==> config.mk <==
export PLATFORM = ihp-sg13g2
export DESIGN_NAME = edge_pulse_gen
export DESIGN_NICKNAME = d
export VERILOG_FILES = /design/src/rtl/edge_pulse_gen.sv
export SDC_FILE = /design/constraint.sdc
export NUM_CORES = 1
export LEC_CHECK = 0
export BUFFER_PORTS_ARGS = -buffer_cell sg13g2_buf_2
export CAP_MARGIN = 0
export CORE_MARGIN = 20
export CORE_UTILIZATION = 25
export DETAILED_ROUTE_END_ITERATION = 8
export PLACE_DENSITY = 0.43
export SETUP_SLACK_MARGIN = 0.2
export SYNTH_ARGS = -nofsm -noshare
export SYNTH_HDL_FRONTEND = slang
export SYNTH_SLANG_ARGS = --single-unit
==> constraint.sdc <==
create_clock -name Clock -period 1.5 [get_ports Clock]
set_clock_uncertainty 0.05 [all_clocks]
set_input_delay 0.375 -clock Clock [delete_from_list [all_inputs] [get_ports Clock]]
set_output_delay 0.375 -clock Clock [all_outputs]
set_load 0.01 [all_outputs]
==> src/rtl/edge_pulse_gen.sv <==
//------------------------------------------------------------------------------
// Module   : edge_pulse_gen
// Brief    : Synchronises and debounces a raw level, then emits a one-cycle
//            Pulse on each accepted rising edge (and falling edge too when
//            EDGE_PULSE_BOTH_EN is defined).
// Revision : 1.0 - initial release
//------------------------------------------------------------------------------
`default_nettype none

module edge_pulse_gen #(
    parameter int SYNC_STAGES     = 2,
    parameter int DEBOUNCE_CYCLES = 4,
    parameter int CNT_W           = 8
) (
    input  logic             Clock,
    input  logic             Reset_n,
    input  logic             In,
    output logic             Pulse,
    output logic             Level,
    output logic             Busy,
    output logic [CNT_W-1:0] Edge_cnt
);

    typedef enum logic [1:0] {
        STABLE_LOW  = 2'd0,
        ARM_HIGH    = 2'd1,
        STABLE_HIGH = 2'd2,
        ARM_LOW     = 2'd3
    } state_t;

    localparam logic [CNT_W-1:0] C_DEB_LIMIT = CNT_W'(DEBOUNCE_CYCLES);
    localparam logic [CNT_W-1:0] C_CNT_ONE   = CNT_W'(1);

    logic [SYNC_STAGES-1:0] sync_q;
    logic [SYNC_STAGES-1:0] sync_d;
    state_t                 state_q;
    state_t                 state_d;
    logic [CNT_W-1:0]       cnt_q;
    logic [CNT_W-1:0]       cnt_d;
    logic                   pulse_q;
    logic                   pulse_d;
    logic [CNT_W-1:0]       edge_cnt_q;
    logic [CNT_W-1:0]       edge_cnt_d;
    logic                   s;
    logic                   qual_done;

    assign sync_d    = {sync_q[SYNC_STAGES-2:0], In};
    assign s         = sync_q[SYNC_STAGES-1];
    assign qual_done = (cnt_q == C_DEB_LIMIT);

    always_ff @(posedge Clock or negedge Reset_n) begin
        if (!Reset_n) begin
            sync_q     <= '0;
            state_q    <= STABLE_LOW;
            cnt_q      <= '0;
            pulse_q    <= 1'b0;
            edge_cnt_q <= '0;
        end else begin
            sync_q     <= sync_d;
            state_q    <= state_d;
            cnt_q      <= cnt_d;
            pulse_q    <= pulse_d;
            edge_cnt_q <= edge_cnt_d;
        end
    end

    // A reverting sample is tested before completion so that it wins a tie.
    always_comb begin
        state_d    = state_q;
        cnt_d      = cnt_q;
        pulse_d    = 1'b0;
        edge_cnt_d = edge_cnt_q;
        case (state_q)
            STABLE_LOW: begin
                if (s) begin
                    state_d = ARM_HIGH;
                    cnt_d   = C_CNT_ONE;
                end
            end
            ARM_HIGH: begin
                if (!s) begin
                    state_d = STABLE_LOW;
                    cnt_d   = '0;
                end else if (qual_done) begin
                    state_d    = STABLE_HIGH;
                    cnt_d      = '0;
                    pulse_d    = 1'b1;
                    edge_cnt_d = edge_cnt_q + C_CNT_ONE;
                end else begin
                    cnt_d = cnt_q + C_CNT_ONE;
                end
            end
            STABLE_HIGH: begin
                if (!s) begin
                    state_d = ARM_LOW;
                    cnt_d   = C_CNT_ONE;
                end
            end
            ARM_LOW: begin
                if (s) begin
                    state_d = STABLE_HIGH;
                    cnt_d   = '0;
                end else if (qual_done) begin
                    state_d = STABLE_LOW;
                    cnt_d   = '0;
`ifdef EDGE_PULSE_BOTH_EN
                    pulse_d    = 1'b1;
                    edge_cnt_d = edge_cnt_q + C_CNT_ONE;
`else
                    pulse_d    = 1'b0;
                    edge_cnt_d = edge_cnt_q;
`endif
                end else begin
                    cnt_d = cnt_q + C_CNT_ONE;
                end
            end
            default: begin
                state_d = STABLE_LOW;
                cnt_d   = '0;
            end
        endcase
    end

    assign Pulse    = pulse_q;
    assign Level    = (state_q == STABLE_HIGH) || (state_q == ARM_LOW);
    assign Busy     = (state_q == ARM_HIGH) || (state_q == ARM_LOW);
    assign Edge_cnt = edge_cnt_q;

endmodule

`default_nettype wire
==> ihp-sg13g2_excerpts/config.mk <==
# Excerpt of ihp-sg13g2/config.mk
# A value set with ?= is a default, which the design's own settings replace.
export DONT_USE_CELLS += \
sg13g2_lgcp_1 \
sg13g2_sighold \
sg13g2_slgcp_1 \
sg13g2_dfrbp_2
export MIN_ROUTING_LAYER    ?= Metal2
export MAX_ROUTING_LAYER    ?= Metal5
==> ihp-sg13g2_excerpts/tech.lef <==
# Excerpt of ihp-sg13g2/lef/sg13g2_tech.lef
LAYER Metal1
  TYPE ROUTING ;
  DIRECTION HORIZONTAL ;
  PITCH 0.42 ;
  WIDTH 0.16 ;
END Metal1
LAYER Metal2
  TYPE ROUTING ;
  DIRECTION VERTICAL ;
  PITCH 0.48 ;
  WIDTH 0.20 ;
END Metal2
LAYER Metal3
  TYPE ROUTING ;
  DIRECTION HORIZONTAL ;
  PITCH 0.42 ;
  WIDTH 0.20 ;
END Metal3
LAYER Metal4
  TYPE ROUTING ;
  DIRECTION VERTICAL ;
  PITCH 0.48 ;
  WIDTH 0.20 ;
END Metal4
LAYER Metal5
  TYPE ROUTING ;
  DIRECTION HORIZONTAL ;
  PITCH 0.42 ;
  WIDTH 0.20 ;
END Metal5
# Excerpt of ihp-sg13g2/lef/sg13g2_stdcell.lef
SITE CoreSite
  CLASS CORE ;
  SIZE 0.48 BY 3.78 ;
END CoreSite
==> ihp-sg13g2_excerpts/setRC.tcl <==
# Excerpt of ihp-sg13g2/setRC.tcl
# kohm/um and pF/um, for estimates until the routed wires are extracted.
set_layer_rc -layer Metal2 -resistance 2.53519E-03 -capacitance 1.69121E-04
set_layer_rc -layer Metal3 -resistance 1.54329E-03 -capacitance 1.82832E-04
set_layer_rc -layer Metal4 -resistance 6.31424E-04 -capacitance 1.66454E-04
set_layer_rc -layer Metal5 -resistance 6.84051E-04 -capacitance 8.57431E-05
set_wire_rc -signal -resistance 2.07259E-03 -capacitance 1.73072E-04
set_wire_rc -clock -resistance 2.48603E-03 -capacitance 1.44812E-04
==> ihp-sg13g2_excerpts/cells.lib <==
/* Parts of the Liberty data used for synthesis and timing (excerpt, values as in the source). It
   holds, for a selection of cell families, the type with the most instances after synthesis (run
   1). It also covers part of the worst setup path after layout (run 1). Delay tables are given for
   some arcs of that path, cut to the rows and columns near its slews and loads. Of an arc's
   conditions, only those that set its delay on the path are kept. Further tables are examples, with
   their first few index points only. Other cells, attributes and tables are omitted. */
/* ihp-sg13g2/lib/sg13g2_stdcell_typ_1p20V_25C.lib */
library (sg13g2_stdcell_typ_1p20V_25C) {
  delay_model : table_lookup;
  capacitive_load_unit (1,pf);
  leakage_power_unit : "1pW";
  time_unit : "1ns";
  voltage_unit : "1V";
  input_threshold_pct_fall : 50;
  input_threshold_pct_rise : 50;
  nom_temperature : 25;
  nom_voltage : 1.2;
  output_threshold_pct_fall : 50;
  output_threshold_pct_rise : 50;
  slew_lower_threshold_pct_fall : 20;
  slew_lower_threshold_pct_rise : 20;
  slew_upper_threshold_pct_fall : 80;
  slew_upper_threshold_pct_rise : 80;
  operating_conditions (sg13g2_stdcell_typ_1p20V_25C) {
    process : 1;
    temperature : 25;
    voltage : 1.2;
  }
  power_lut_template (POWER_7x7ds1) {
    variable_1 : input_transition_time;
    variable_2 : total_output_net_capacitance;
  }
  lu_table_template (TIMING_DELAY_7x7ds1) {
    variable_1 : input_net_transition;
    variable_2 : total_output_net_capacitance;
  }
  power_lut_template (passive_POWER_7x1ds1) {
    variable_1 : input_transition_time;
  }
  cell (sg13g2_buf_1) {
    area : 7.2576;
    pin (X) {
      direction : "output";
      function : "A";
      timing () {
        related_pin : "A";
        timing_sense : positive_unate;
        timing_type : combinational;
        cell_fall (TIMING_DELAY_7x7ds1) {
          index_1 ("0.0186, 0.0966");
          index_2 ("0.001, 0.0234");
          values ( \
            "0.0526983, 0.107891", \
            "0.0854813, 0.142136" \
          );
        }
      }
    }
    pin (A) {
      direction : "input";
      capacitance : 0.00226339;
      rise_capacitance : 0.00229273;
      fall_capacitance : 0.00223405;
    }
  }
  cell (sg13g2_buf_2) {
    area : 9.072;
    pin (X) {
      direction : "output";
      function : "A";
      timing () {
        related_pin : "A";
        timing_sense : positive_unate;
        timing_type : combinational;
        cell_fall (TIMING_DELAY_7x7ds1) {
          index_1 ("0.0186, 0.0966");
          index_2 ("0.001, 0.0468, 0.078");
          values ( \
            "0.0610477, 0.122568, 0.157706", \
            "0.0973287, 0.160149, 0.195372" \
          );
        }
      }
    }
    pin (A) {
      direction : "input";
      capacitance : 0.00261926;
      rise_capacitance : 0.002663;
      fall_capacitance : 0.00257552;
    }
  }
  cell (sg13g2_dfrbpq_1) {
    area : 48.9888;
    cell_leakage_power : 510.516;
    pin (Q) {
      direction : "output";
      function : "IQ";
      timing () {
        related_pin : "CLK";
        timing_sense : non_unate;
        timing_type : rising_edge;
        cell_fall (TIMING_DELAY_7x7ds1) {
          index_1 ("0.0186, 0.0966");
          index_2 ("0.0234, 0.039, 0.0648");
          values ( \
            "0.209118, 0.243731, 0.300859", \
            "0.246853, 0.281603, 0.338701" \
          );
        }
      }
    }
    pin (CLK) {
      direction : "input";
      capacitance : 0.00276968;
      rise_capacitance : 0.00296935;
      fall_capacitance : 0.00253673;
      internal_power () {
        rise_power (passive_POWER_7x1ds1) {
          index_1 ("0.0186, 0.0966");
          values ( \
            "0.0110468, 0.0106605" \
          );
        }
      }
    }
    pin (D) {
      direction : "input";
      capacitance : 0.00141962;
      rise_capacitance : 0.00140953;
      fall_capacitance : 0.00142972;
    }
    pin (RESET_B) {
      direction : "input";
      capacitance : 0.00508666;
      rise_capacitance : 0.00509659;
      fall_capacitance : 0.00507838;
    }
    ff (IQ,IQN) {
      clear : "RESET_B'";
      clocked_on : "CLK";
      next_state : "D";
    }
  }
  cell (sg13g2_nand4_1) {
    area : 10.8864;
    pin (Y) {
      direction : "output";
      function : "!(A*B*C*D)";
      timing () {
        related_pin : "B";
        timing_sense : negative_unate;
        timing_type : combinational;
        cell_fall (TIMING_DELAY_7x7ds1) {
          index_1 ("0.0186, 0.0966, 0.174");
          index_2 ("0.001, 0.0234, 0.039");
          values ( \
            "0.0712232, 0.249198, 0.371532", \
            "0.0971045, 0.281225, 0.404159", \
            "0.115536, 0.311595, 0.435433" \
          );
        }
      }
    }
    pin (A) {
      direction : "input";
      capacitance : 0.00287103;
      rise_capacitance : 0.00290247;
      fall_capacitance : 0.00283958;
    }
    pin (B) {
      direction : "input";
      capacitance : 0.00301034;
      rise_capacitance : 0.00310698;
      fall_capacitance : 0.00291369;
    }
    pin (C) {
      direction : "input";
      capacitance : 0.00302907;
      rise_capacitance : 0.00313842;
      fall_capacitance : 0.00291972;
    }
    pin (D) {
      direction : "input";
      capacitance : 0.00299934;
      rise_capacitance : 0.00312127;
      fall_capacitance : 0.00287742;
    }
  }
  cell (sg13g2_nor3_1) {
    area : 9.072;
    pin (Y) {
      direction : "output";
      function : "!(A+B+C)";
      timing () {
        related_pin : "A";
        timing_sense : negative_unate;
        timing_type : combinational;
        cell_rise (TIMING_DELAY_7x7ds1) {
          index_1 ("0.0186, 0.0966");
          index_2 ("0.001, 0.0234");
          values ( \
            "0.0767666, 0.275602", \
            "0.10234, 0.302984" \
          );
        }
      }
    }
    pin (A) {
      direction : "input";
      capacitance : 0.00301098;
      rise_capacitance : 0.00297013;
      fall_capacitance : 0.00305182;
    }
    pin (B) {
      direction : "input";
      capacitance : 0.00302226;
      rise_capacitance : 0.00301265;
      fall_capacitance : 0.00303188;
    }
    pin (C) {
      direction : "input";
      capacitance : 0.00289876;
      rise_capacitance : 0.00297618;
      fall_capacitance : 0.00282134;
    }
  }
  cell (sg13g2_nor4_2) {
    area : 21.7728;
    pin (Y) {
      direction : "output";
      function : "!(A+B+C+D)";
      timing () {
        related_pin : "B";
        timing_sense : negative_unate;
        timing_type : combinational;
        cell_rise (TIMING_DELAY_7x7ds1) {
          index_1 ("0.0186, 0.0966, 0.174");
          index_2 ("0.001, 0.0468");
          values ( \
            "0.106402, 0.381209", \
            "0.131772, 0.407908", \
            "0.148284, 0.429142" \
          );
        }
      }
    }
    pin (A) {
      direction : "input";
      capacitance : 0.00575888;
      rise_capacitance : 0.00569235;
      fall_capacitance : 0.0058254;
    }
    pin (B) {
      direction : "input";
      capacitance : 0.00571716;
      rise_capacitance : 0.00569981;
      fall_capacitance : 0.0057345;
    }
    pin (C) {
      direction : "input";
      capacitance : 0.00567206;
      rise_capacitance : 0.00570015;
      fall_capacitance : 0.00564397;
    }
    pin (D) {
      direction : "input";
      capacitance : 0.00553397;
      rise_capacitance : 0.00571868;
      fall_capacitance : 0.00534926;
    }
  }
  cell (sg13g2_o21ai_1) {
    area : 9.072;
    cell_leakage_power : 126.64;
    pin (Y) {
      direction : "output";
      function : "!((A1+A2)*B1)";
    }
    pin (A1) {
      direction : "input";
      capacitance : 0.00337155;
      rise_capacitance : 0.00346418;
      fall_capacitance : 0.00327892;
    }
    pin (A2) {
      direction : "input";
      capacitance : 0.0033406;
      rise_capacitance : 0.00352754;
      fall_capacitance : 0.00315366;
    }
    pin (B1) {
      direction : "input";
      capacitance : 0.00320963;
      rise_capacitance : 0.00329962;
      fall_capacitance : 0.00311964;
    }
  }
  cell (sg13g2_xnor2_1) {
    area : 14.5152;
    cell_leakage_power : 194.767;
    pin (Y) {
      direction : "output";
      function : "!(A^B)";
      timing () {
        related_pin : "B";
        timing_sense : positive_unate;
        timing_type : combinational;
        when : "A";
        cell_rise (TIMING_DELAY_7x7ds1) {
          index_1 ("0.0966, 0.174, 0.3294");
          index_2 ("0.001, 0.0234");
          values ( \
            "0.100331, 0.168662", \
            "0.121679, 0.190904", \
            "0.151833, 0.223555" \
          );
        }
      }
      internal_power () {
        related_pin : "B";
        rise_power (POWER_7x7ds1) {
          index_1 ("0.0186, 0.0966, 0.174");
          index_2 ("0.001, 0.0234, 0.039");
          values ( \
            "0.00795466, 0.0079216, 0.00774113", \
            "0.00761747, 0.00777512, 0.00773681", \
            "0.00762305, 0.00778906, 0.00773407" \
          );
        }
      }
    }
    pin (A) {
      direction : "input";
      capacitance : 0.00562179;
      rise_capacitance : 0.00565498;
      fall_capacitance : 0.0055886;
    }
    pin (B) {
      direction : "input";
      capacitance : 0.00508831;
      rise_capacitance : 0.00510961;
      fall_capacitance : 0.00506701;
    }
  }
}
Use of the excerpt's cells after synthesis (run 1).
Instances and area: dfrbpq_1 (count 21, total area 1028.8 um^2); o21ai_1 (count 8, total area 72.6 um^2); xnor2_1 (count 6, total area 87.1 um^2); nor3_1 (count 5, total area 45.4 um^2); nor4_2 (count 2, total area 43.5 um^2); nand4_1 (count 2, total area 21.8 um^2); types not in the excerpt (17) (count 51, total area 526.2 um^2); total (count 95, total area 1825.3 um^2).

Slew, load and delay along the final worst setup path (run 1). Extracted parasitics: loads include the wires, and delays are computed at the effective capacitance, not at the whole load.

Path kind: register to register. Clock arrival at the launching flip-flop: 0.1891 ns.

Arcs: dfrbpq_1 (timing arc CLK -> Q, transitions rise -> fall, wire delay to the input 0.0000 ns, input slew 0.0450 ns, load capacitance 0.0268 pF, cell delay 0.2293 ns); nor4_2 (timing arc B -> Y, transitions fall -> rise, wire delay to the input 0.0004 ns, input slew 0.0878 ns, load capacitance 0.0096 pF, cell delay 0.1806 ns); nand4_1 (timing arc B -> Y, transitions rise -> fall, wire delay to the input 0.0001 ns, input slew 0.1412 ns, load capacitance 0.0030 pF, cell delay 0.1249 ns); buf_2 (timing arc A -> X, transitions fall -> fall, wire delay to the input 0.0000 ns, input slew 0.0855 ns, load capacitance 0.0363 pF, cell delay 0.1399 ns); buf_1 (timing arc A -> X, transitions fall -> fall, wire delay to the input 0.0008 ns, input slew 0.0686 ns, load capacitance 0.0184 pF, cell delay 0.1172 ns); nor3_1 (timing arc A -> Y, transitions fall -> rise, wire delay to the input 0.0001 ns, input slew 0.0657 ns, load capacitance 0.0076 pF, cell delay 0.1514 ns); xnor2_1 (timing arc B -> Y, transitions rise -> rise, wire delay to the input 0.0001 ns, input slew 0.1412 ns, load capacitance 0.0018 pF, cell delay 0.1150 ns).

Arrival time: 1.2489 ns. Required time: 1.5135 ns. Setup slack: 0.2646 ns.

==> results.json, run 1 <==
{
  "hold_buffers": 0,
  "coreArea_um2": 6740,
  "first_global_vias": 772,
  "vias": 737,
  "rsz0062_at_grt": "false",
  "clk_latency_ns": 0.19,
  "clock-sinks": 21,
  "grt_overflow": 0,
  "syn_area_per_cell_um2": 19.2,
  "n_tap_cell": 0,
  "cpPeakStageDelay_ns": 0.23,
  "core.rowCount": 21,
  "ys_ff_latch": 21,
  "antenna_found_initial": 0,
  "dieArea_um2": 15700,
  "syn_area_um2": 1830,
  "yosys.area.top_type": "dfrbpq_1",
  "crit_chain": "nor4_2 > nand4_1 > buf_2 > buf_1 > nor3_1 > xnor2_1",
  "grt_pass1_wl_um": 4770,
  "synth_cell_types": 23,
  "synthCells": 95,
  "cts.repair.resized": 0,
  "setup_viol": 0,
  "cp_num_buf_inv": 2,
  "drv_slew": 0,
  "port_buffers": 13,
  "ys_warn_count": 1,
  "setup_ws_ns": 0.265,
  "die_w_um": 125,
  "status": "finished clean",
  "grt_busiest_layer": "Metal2",
  "worstSetupPathType": "register to register",
  "htree_levels": 2,
  "final.period_utilization_pct": 82.4,
  "gp_congestion": 0.483,
  "root_buffer": "buf_4",
  "vias_per_cell": 5.99,
  "finalWirelength_um": 2930,
  "peakVddDrop_v": 0.00172,
  "synthesis.nets": 98,
  "tightest_slew_ns": 0.225,
  "pwr_density_cell_nw_per_um2": 640,
  "drc": 0,
  "endpoint_kind": "register",
  "max_cap_violations": 0,
  "drv_fanout": 0,
  "use_metal4_pct": 0,
  "yosysSeqAreaShare_pct": 56.4,
  "max_freq_mhz": 809,
  "dp_hpwl_um": 2250,
  "grt_util_metal3_pct": 5.02,
  "total_power_mw": 1.33,
  "cp_top_family": "simple AND/OR/NAND/NOR gates",
  "grt_max_degree": 9,
  "drt-initial-drc-count": 42,
  "synth_top_area_share_pct": 56.4,
  "hold_violations": 0,
  "area_growth_pct": 13.9,
  "postCtsSetupBuffers": 0,
  "wl_per_cell_um": 23.8,
  "drive_above_1_share_pct": 19.5,
  "grt_use_metal2_pct": 6.30,
  "slew_headroom_pct": 91.0,
  "track_usage_pct": 2.80,
  "netlist_top_cells_area": "dfrbpq_1 (56%), xnor2_1 (4.8%), xor2_1 (4.8%)",
  "fp.dieH_um": 125,
  "total_leakage_power_nw": 299,
  "initial_core_util_pct": 27.1,
  "io_pins": 14,
  "layout.nets": 125,
  "worstPathRequired_ns": 1.51,
  "final.min_clock_period_ns": 1.24,
  "first_pass_iters": 4,
  "crit_slowest_cell": "dfrbpq_1",
  "ant_nets": 0,
  "tns_ns": 0,
  "cts.reportedPaths.clkPinSlew_ns": 0.05,
  "antenna_cells": 0,
  "dp_slack_ns": 0.232,
  "nFillCells": 456,
  "worstPathArrival_ns": 1.25,
  "crit_fanout": 8,
  "clock_path_buffers": 2,
  "start_kind": "register",
  "hold_class": "register to register",
  "cts_tree": "built",
  "cts_buffers": 5
}
-- metal layers --
layer   wire (um)  vias to the layer above  part of all wire [%]
Metal2       1500                      331                    51
Metal5          0                        -                     0
Metal3       1390                        6                    47
Metal4         37                        0                   1.3
Metal1          -                      400                     -
-- worst paths after layout --
check,from,to,slack [ns],cells past startpoint
hold reg to reg,sync_q[0],sync_q[1],0.15,0
setup reg to reg,cnt_q[5],Edge_cnt[2],0.26,6
max in group asynchronous,Reset_n,Edge_cnt[0],0.76,2
min in group asynchronous,Reset_n,Edge_cnt[3],0.35,1
hold / removal,sync_q[0],sync_q[1],0.15,0
setup / recovery,cnt_q[5],Edge_cnt[2],0.26,6
-- Yosys cell counts --
master     n
dfrbpq_1  21
o21ai_1    8
nand2_1    6
xnor2_1    6
xor2_1     6
inv_1      5
nor2_1     5
nor3_1     5
a21o_1     4
and2_1     4
nand3b_1   4
nand3_1    3
and3_1     2
and4_1     2
nand2b_1   2
nand4_1    2
nor2b_1    2
nor4_1     2
nor4_2     2
a21oi_1    1
buf_4      1
mux2_2     1
nand2_2    1
-- cell families (layout without fill, tap and decap cells) --
family	after synthesis	count (layout)	synth area share [%]
compound gates	13	13	7.26
xor+xnor	12	12	9.54
buf+inv	6	34	2.29
flops	21	21	56.4
mux	1	1	1.09
simple gates	42	42	23.5
-- placed cells by master (no fill, tap or decap), drive strengths merged --
cell    instances
and3            2
nor4            4
a21oi           1
inv             8
o21ai           8
and4            2
nand3           3
nand2b          2
dfrbpq         21
mux2            1
nor2b           2
nand4           2
a21o            4
xor2            6
buf            26
nor2            5
nand2           7
xnor2           6
and2            4
nor3            5
nand3b          4
-- through the flow --
stage	util (%)	instances	hold slack, ns	instance area, um2
2_1_floorplan	-	95	0.134	1830
3_3_place_gp	29.5	115	0.136	1990
3_5_place_dp	29.5	115	0.138	1990
4_1_cts	30.8	123	0.150	2080
5_1_grt	30.8	123	0.152	2080
6_report	30.8	123	0.147	2080
-- area by class of cell --
class | instances | area, um2 | area share [%]
sequential | 21 | 1030 | 49.6
clock buffer | 5 | 72.6 | 3.49
timing repair buffer | 21 | 178 | 8.55
multi-input combinational | 68 | 755 | 36.3
inverter | 5 | 27.2 | 1.31
clock inverter | 3 | 16.3 | 0.785
-- power breakdown --
| group | switching [mW] | internal (mW) |
|---|---|---|
| Clock | 0.128 | 0.129 |
| Combinational | 0.109 | 0.0879 |
| Sequential | 0.0444 | 0.833 |
| Total | 0.281 | 1.05 |
-- registers in the layout, summed over array words and instances (netlist names) --
name,cells
Edge_cnt,8
Pulse,1
cnt_q,8
sync_q,2
state_q,2
Note: power is estimated with default switching activity, not from simulation.
==> run 2, diff against run 1 <==
clock period = 1.3 ns   (was 1.5 ns; I/O delays follow)
==> run 2 against run 1 <==
  * Worst hold slack better by 0.00083 ns
  * Fmax increased by 8.7%
  * Register-to-register slack lost 0.10 ns
  * Final area increased by 9.0%
  * Total power grew 18%
  * Utilization increased by 2.8 points
  * Sequential share of layout area decreased by 3.8 points
  * Sequential power grew 16%
  * Clock-buffer cell count unchanged
  * Clock power grew 18%
  * Non-clock buffer count grew 15
  * Worst setup slack worse by 0.10 ns
  * Critical endpoint is now cnt_q[2]
==> results.json, run 2 (synthesis results as in run 1) <==
{
  "status": "finished clean",
  "layout_common_cells": "buf_1 (17), dfrbpq_1 (16), buf_2 (16)",
  "cts_tree": "built",
  "cts_buffers": 5,
  "wl_metal2_um": 1770,
  "area_growth_pct": 24.2,
  "io_pins": 14,
  "core.rowCount": 21,
  "vias_per_cell": 5.91,
  "tightest_slew_ns": 0.236,
  "peakVddDrop_v": 0.00480,
  "vias": 815,
  "antenna_found_initial": 0,
  "worst_path_most_repeated_cell": "buf_1",
  "grt_overflow": 0,
  "grt_pass1_wl_um": 5260,
  "cpPeakStageDelay_ns": 0.19,
  "clk_latency_ns": 0.19,
  "wl_metal3_um": 1590,
  "metal4_length_um": 26,
  "worstSetupPathType": "register to register",
  "total_leakage_power_nw": 287,
  "hold_path.startpoint": "sync_q[0]",
  "fp.dieH_um": 125,
  "worstReg2RegStart": "cnt_q[5]",
  "tns_ns": 0,
  "initial_core_util_pct": 27.1,
  "hold_buffers": 0,
  "crit_fanout": 2,
  "final.min_clock_period_ns": 1.14,
  "finalWirelength_um": 3380,
  "ant_nets": 0,
  "setup_ws_ns": 0.163,
  "clock_path_buffers": 2,
  "fin_util_pct": 33.6,
  "worstPathArrival_ns": 1.16,
  "pwr_density_cell_nw_per_um2": 695,
  "endpoint_kind": "register",
  "drv_fanout": 0,
  "drt-initial-drc-count": 48,
  "hold_violations": 0,
  "setup_viol": 0,
  "layout.nets": 140,
  "track_usage_pct": 3.09,
  "die_w_um": 125,
  "first_pass_iters": 4,
  "dp_hpwl_um": 2330,
  "htree_levels": 2,
  "clock-sinks": 21,
  "max_freq_mhz": 880,
  "crit_start": "cnt_q[5]",
  "rsz0062_at_grt": "true",
  "final.period_utilization_pct": 87.5,
  "start_kind": "register",
  "port_buffers": 13,
  "crit_chain": "nor4_2 > buf_1 > buf_1 > buf_1 > buf_1 > buf_1 > nand3_1 > a21oi_1 > o21ai_1",
  "grt_max_degree": 9,
  "cts.reportedPaths.clkPinSlew_ns": 0.05,
  "dieArea_um2": 15700,
  "crit_slowest_cell": "dfrbpq_2",
  "slew_headroom_pct": 90.6,
  "hold_class": "register to register",
  "antenna_cells": 0,
  "drive_above_1_share_pct": 29.7,
  "root_buffer": "buf_4",
  "dp_slack_ns": 0.0933,
  "max_cap_violations": 0,
  "worstPathRequired_ns": 1.32,
  "final_common_cell": "buf_1",
  "n_tap_cell": 0,
  "gp_congestion": 0.484,
  "drv_slew": 0,
  "coreArea_um2": 6740,
  "wl_per_cell_um": 24.5,
  "first_global_vias": 859,
  "drc": 0
}
[run 2: changes by cell type in the layout (fill, tap and decap cells not counted), sizes merged]
cell  delta
buf     +15
[run 2: final timing paths]
check	end	slack [ns]	depth (start not counted)
max	cnt_q[2]	0.16	9
min	sync_q[1]	0.15	0
max reg2reg	cnt_q[2]	0.16	9
min reg2reg	sync_q[1]	0.15	0
max in group asynchronous	cnt_q[2]	0.62	2
min in group asynchronous	Edge_cnt[3]	0.28	1
[run 2: critical path: cells and delay by family, from the launching register on]
kind            cells  cell delay, ns
simple gates        2            0.24
flops               1            0.19
compound gates      2            0.15
buf+inv             5            0.37
[run 2: repair_timing]
action                                  4_1_cts  5_1_grt
resized for setup                             7       10
hold endpoints to repair                      0        0
setup buffers                                 9        3
pin swaps                                     5        7
cloned                                        0        0
endpoints found under the setup margin        8       11
[run 2: stage by stage]
step | hold WS (ns) | cell area, um2 | std cells | total power [mW]
global placement | 0.135 | 2020 | 118 | 1.27
finish | 0.148 | 2270 | 138 | 1.58
CTS | 0.151 | 2210 | 135 | 1.58
global route | 0.151 | 2270 | 138 | 1.65
floorplan | 0.134 | 1830 | 95 | 1.16
detailed placement | 0.138 | 2020 | 118 | 1.27
[run 2: routing by layer]
layer | up-vias | share of wire (%) | track usage, %
Metal1 | 431 | - | -
Metal5 | - | 0 | 0
Metal3 | 14 | 47 | 5.45
Metal2 | 370 | 52 | 7.08
Metal4 | 0 | 0.77 | 0
[run 2: layout make-up]
cell class                 count  area, um2
clock inverter                 3       16.3
inverter                       5       27.2
fill                         453       4480
clock buffer                   5       72.6
timing repair buffer          36        312
sequential                    21       1040
multi-input combinational     68        800
[run 2: where the power goes]
group	internal, mW	total, mW	switching [mW]
clock network	0.149	0.302	0.153
registers	0.964	1.02	0.0518
logic	0.121	0.259	0.138
==> run 3, diff against run 2 <==
SETUP_SLACK_MARGIN = unset   (was 0.2)
==> run 3 against run 2 <==
  * Flip-flop and latch count is the same
  * Fmax down 7.7%
  * Total power fell by 1.8%
  * Clock-buffer cell count did not move
  * Combinational power fell by 7%
  * Critical endpoint is now Edge_cnt[2]
  * Register-to-register slack got worse by 0.09 ns
  * Largest power group unchanged
  * Non-clock buffer count fell by 12
  * Critical path depth fell by 3
==> results.json, run 3 (synthesis results as in run 1) <==
{
  "status": "finished clean",
  "pwr_density_cell_nw_per_um2": 735,
  "postCtsSetupBuffers": 0,
  "nFillCells": 459,
  "start_kind": "register",
  "first_global_vias": 803,
  "crit_slowest_cell": "dfrbpq_1",
  "track_usage_pct": 2.87,
  "placed_cells": 118,
  "fin_util_pct": 31.2,
  "cp_num_buf_inv": 2,
  "vias_per_cell": 6.01,
  "htree_levels": 2,
  "hold_path.startpoint": "sync_q[0]",
  "first_pass_iters": 4,
  "setup_viol": 0,
  "drive_above_1_share_pct": 19.0,
  "ant_nets": 0,
  "grt_max_degree": 9,
  "total_leakage_power_nw": 295,
  "crit_chain": "nor4_2 > nand4_1 > buf_2 > buf_1 > nor3_1 > xnor2_1",
  "crit_fanout": 8,
  "dieArea_um2": 15700,
  "vias": 757,
  "cts_buffers": 5,
  "gp_congestion": 0.484,
  "grt_overflow": 0,
  "core.rowCount": 21,
  "die_w_um": 125,
  "cp_top_family": "simple AND/OR/NAND/NOR gates",
  "worstPathRequired_ns": 1.31,
  "drv_slew": 0,
  "worstRegToRegCells": 6,
  "clock_path_buffers": 2,
  "drt-initial-drc-count": 47,
  "layout_common_cells": "dfrbpq_1 (21), buf_2 (14), buf_1 (9), o21ai_1 (8), inv_1 (8)",
  "metal4_length_um": 32,
  "drc": 0,
  "whs_ns": 0.148,
  "root_buffer": "buf_4",
  "cts_tree": "built",
  "worstSetupPathType": "register to register",
  "layout.nets": 128,
  "max_freq_mhz": 812,
  "fp.dieH_um": 125,
  "r2r_end": "Edge_cnt[2]",
  "slew_headroom_pct": 90.9,
  "tightest_slew_ns": 0.227,
  "max_cap_violations": 0,
  "worstReg2RegStart": "cnt_q[5]",
  "rsz0062_at_grt": "false",
  "area_growth_pct": 15.4,
  "wl_per_cell_um": 24.1,
  "hold_violations": 0,
  "cpPeakStageDelay_ns": 0.23,
  "antenna_cells": 0,
  "wl_metal2_um": 1530,
  "dp_hpwl_um": 2330,
  "hold-path-cell-count": 0,
  "clk_latency_ns": 0.19,
  "worstPathArrival_ns": 1.24,
  "io_pins": 14,
  "drv_fanout": 0,
  "final_common_cell": "dfrbpq_1",
  "n_tap_cell": 0,
  "initial_core_util_pct": 27.1,
  "grt_pass1_wl_um": 4850,
  "hold_class": "register to register",
  "rrSetupSlack_ns": 0.07,
  "wl_metal3_um": 1480,
  "coreArea_um2": 6740,
  "stdcell_count": 126,
  "hold_buffers": 0,
  "final_area_um2": 2110,
  "cts.repair.resized": 0,
  "place_area_um2": 2020,
  "finalWirelength_um": 3040,
  "antenna_found_initial": 0,
  "crit_start": "cnt_q[5]",
  "tns_ns": 0,
  "whs_endpoint": "sync_q[1]",
  "clock-sinks": 21,
  "cts.reportedPaths.clkPinSlew_ns": 0.05,
  "final.period_utilization_pct": 94.7,
  "endpoint_kind": "register",
  "final.min_clock_period_ns": 1.23,
  "peakVddDrop_v": 0.00372,
  "port_buffers": 13
}
-- run 3: worst max-delay path by stage --
| stage | end | depth (start not counted) |
|---|---|---|
| floorplan | Edge_cnt[6] | 5 |
| global placement | Edge_cnt[2] | 6 |
| detailed placement | Edge_cnt[2] | 6 |
| CTS | Edge_cnt[2] | 6 |
| global route | Edge_cnt[2] | 6 |
| finish | Edge_cnt[2] | 6 |
-- run 3: cell type report --
class | count | area (um2) | share of cell area, %
inverters | 5 | 27.2 | 1.29
clock buffers | 5 | 72.6 | 3.45
clock inverters | 3 | 16.3 | 0.775
multi-input cells | 68 | 755 | 35.8
flip-flops and latches | 21 | 1030 | 48.8
repair buffers | 24 | 207 | 9.82
-- run 3: power by group --
group	internal (mW)	total, mW	switching, mW
clock	0.149	0.300	0.151
sequential	0.961	1.01	0.0473
combinational	0.111	0.240	0.128
-- run 3: metrics by stage --
step / power (mW) / setup WS [ns]
after floorplan: 1.16 / 0.227
after global placement: 1.27 / 0.115
after detailed placement: 1.27 / 0.0933
after CTS: 1.57 / 0.0680
after global routing: 1.63 / 0.0144
final: 1.55 / 0.0689
-- run 3: worst reg2reg max path, delay by kind of cell, from the launching register on --
kind | cells | stage delay (ns)
buffers and inverters | 2 | 0.27
DFF | 1 | 0.23
and+or+nand+nor | 3 | 0.44
xor gates and xnor gates | 1 | 0.11
-- run 3: layer usage --
layer	part of all wire [%]	GRT usage, %	vias to the layer above
Metal1	-	-	409
Metal3	49	5.27	14
Metal2	50	6.33	334
Metal4	1.1	0	0
Metal5	0	0	-
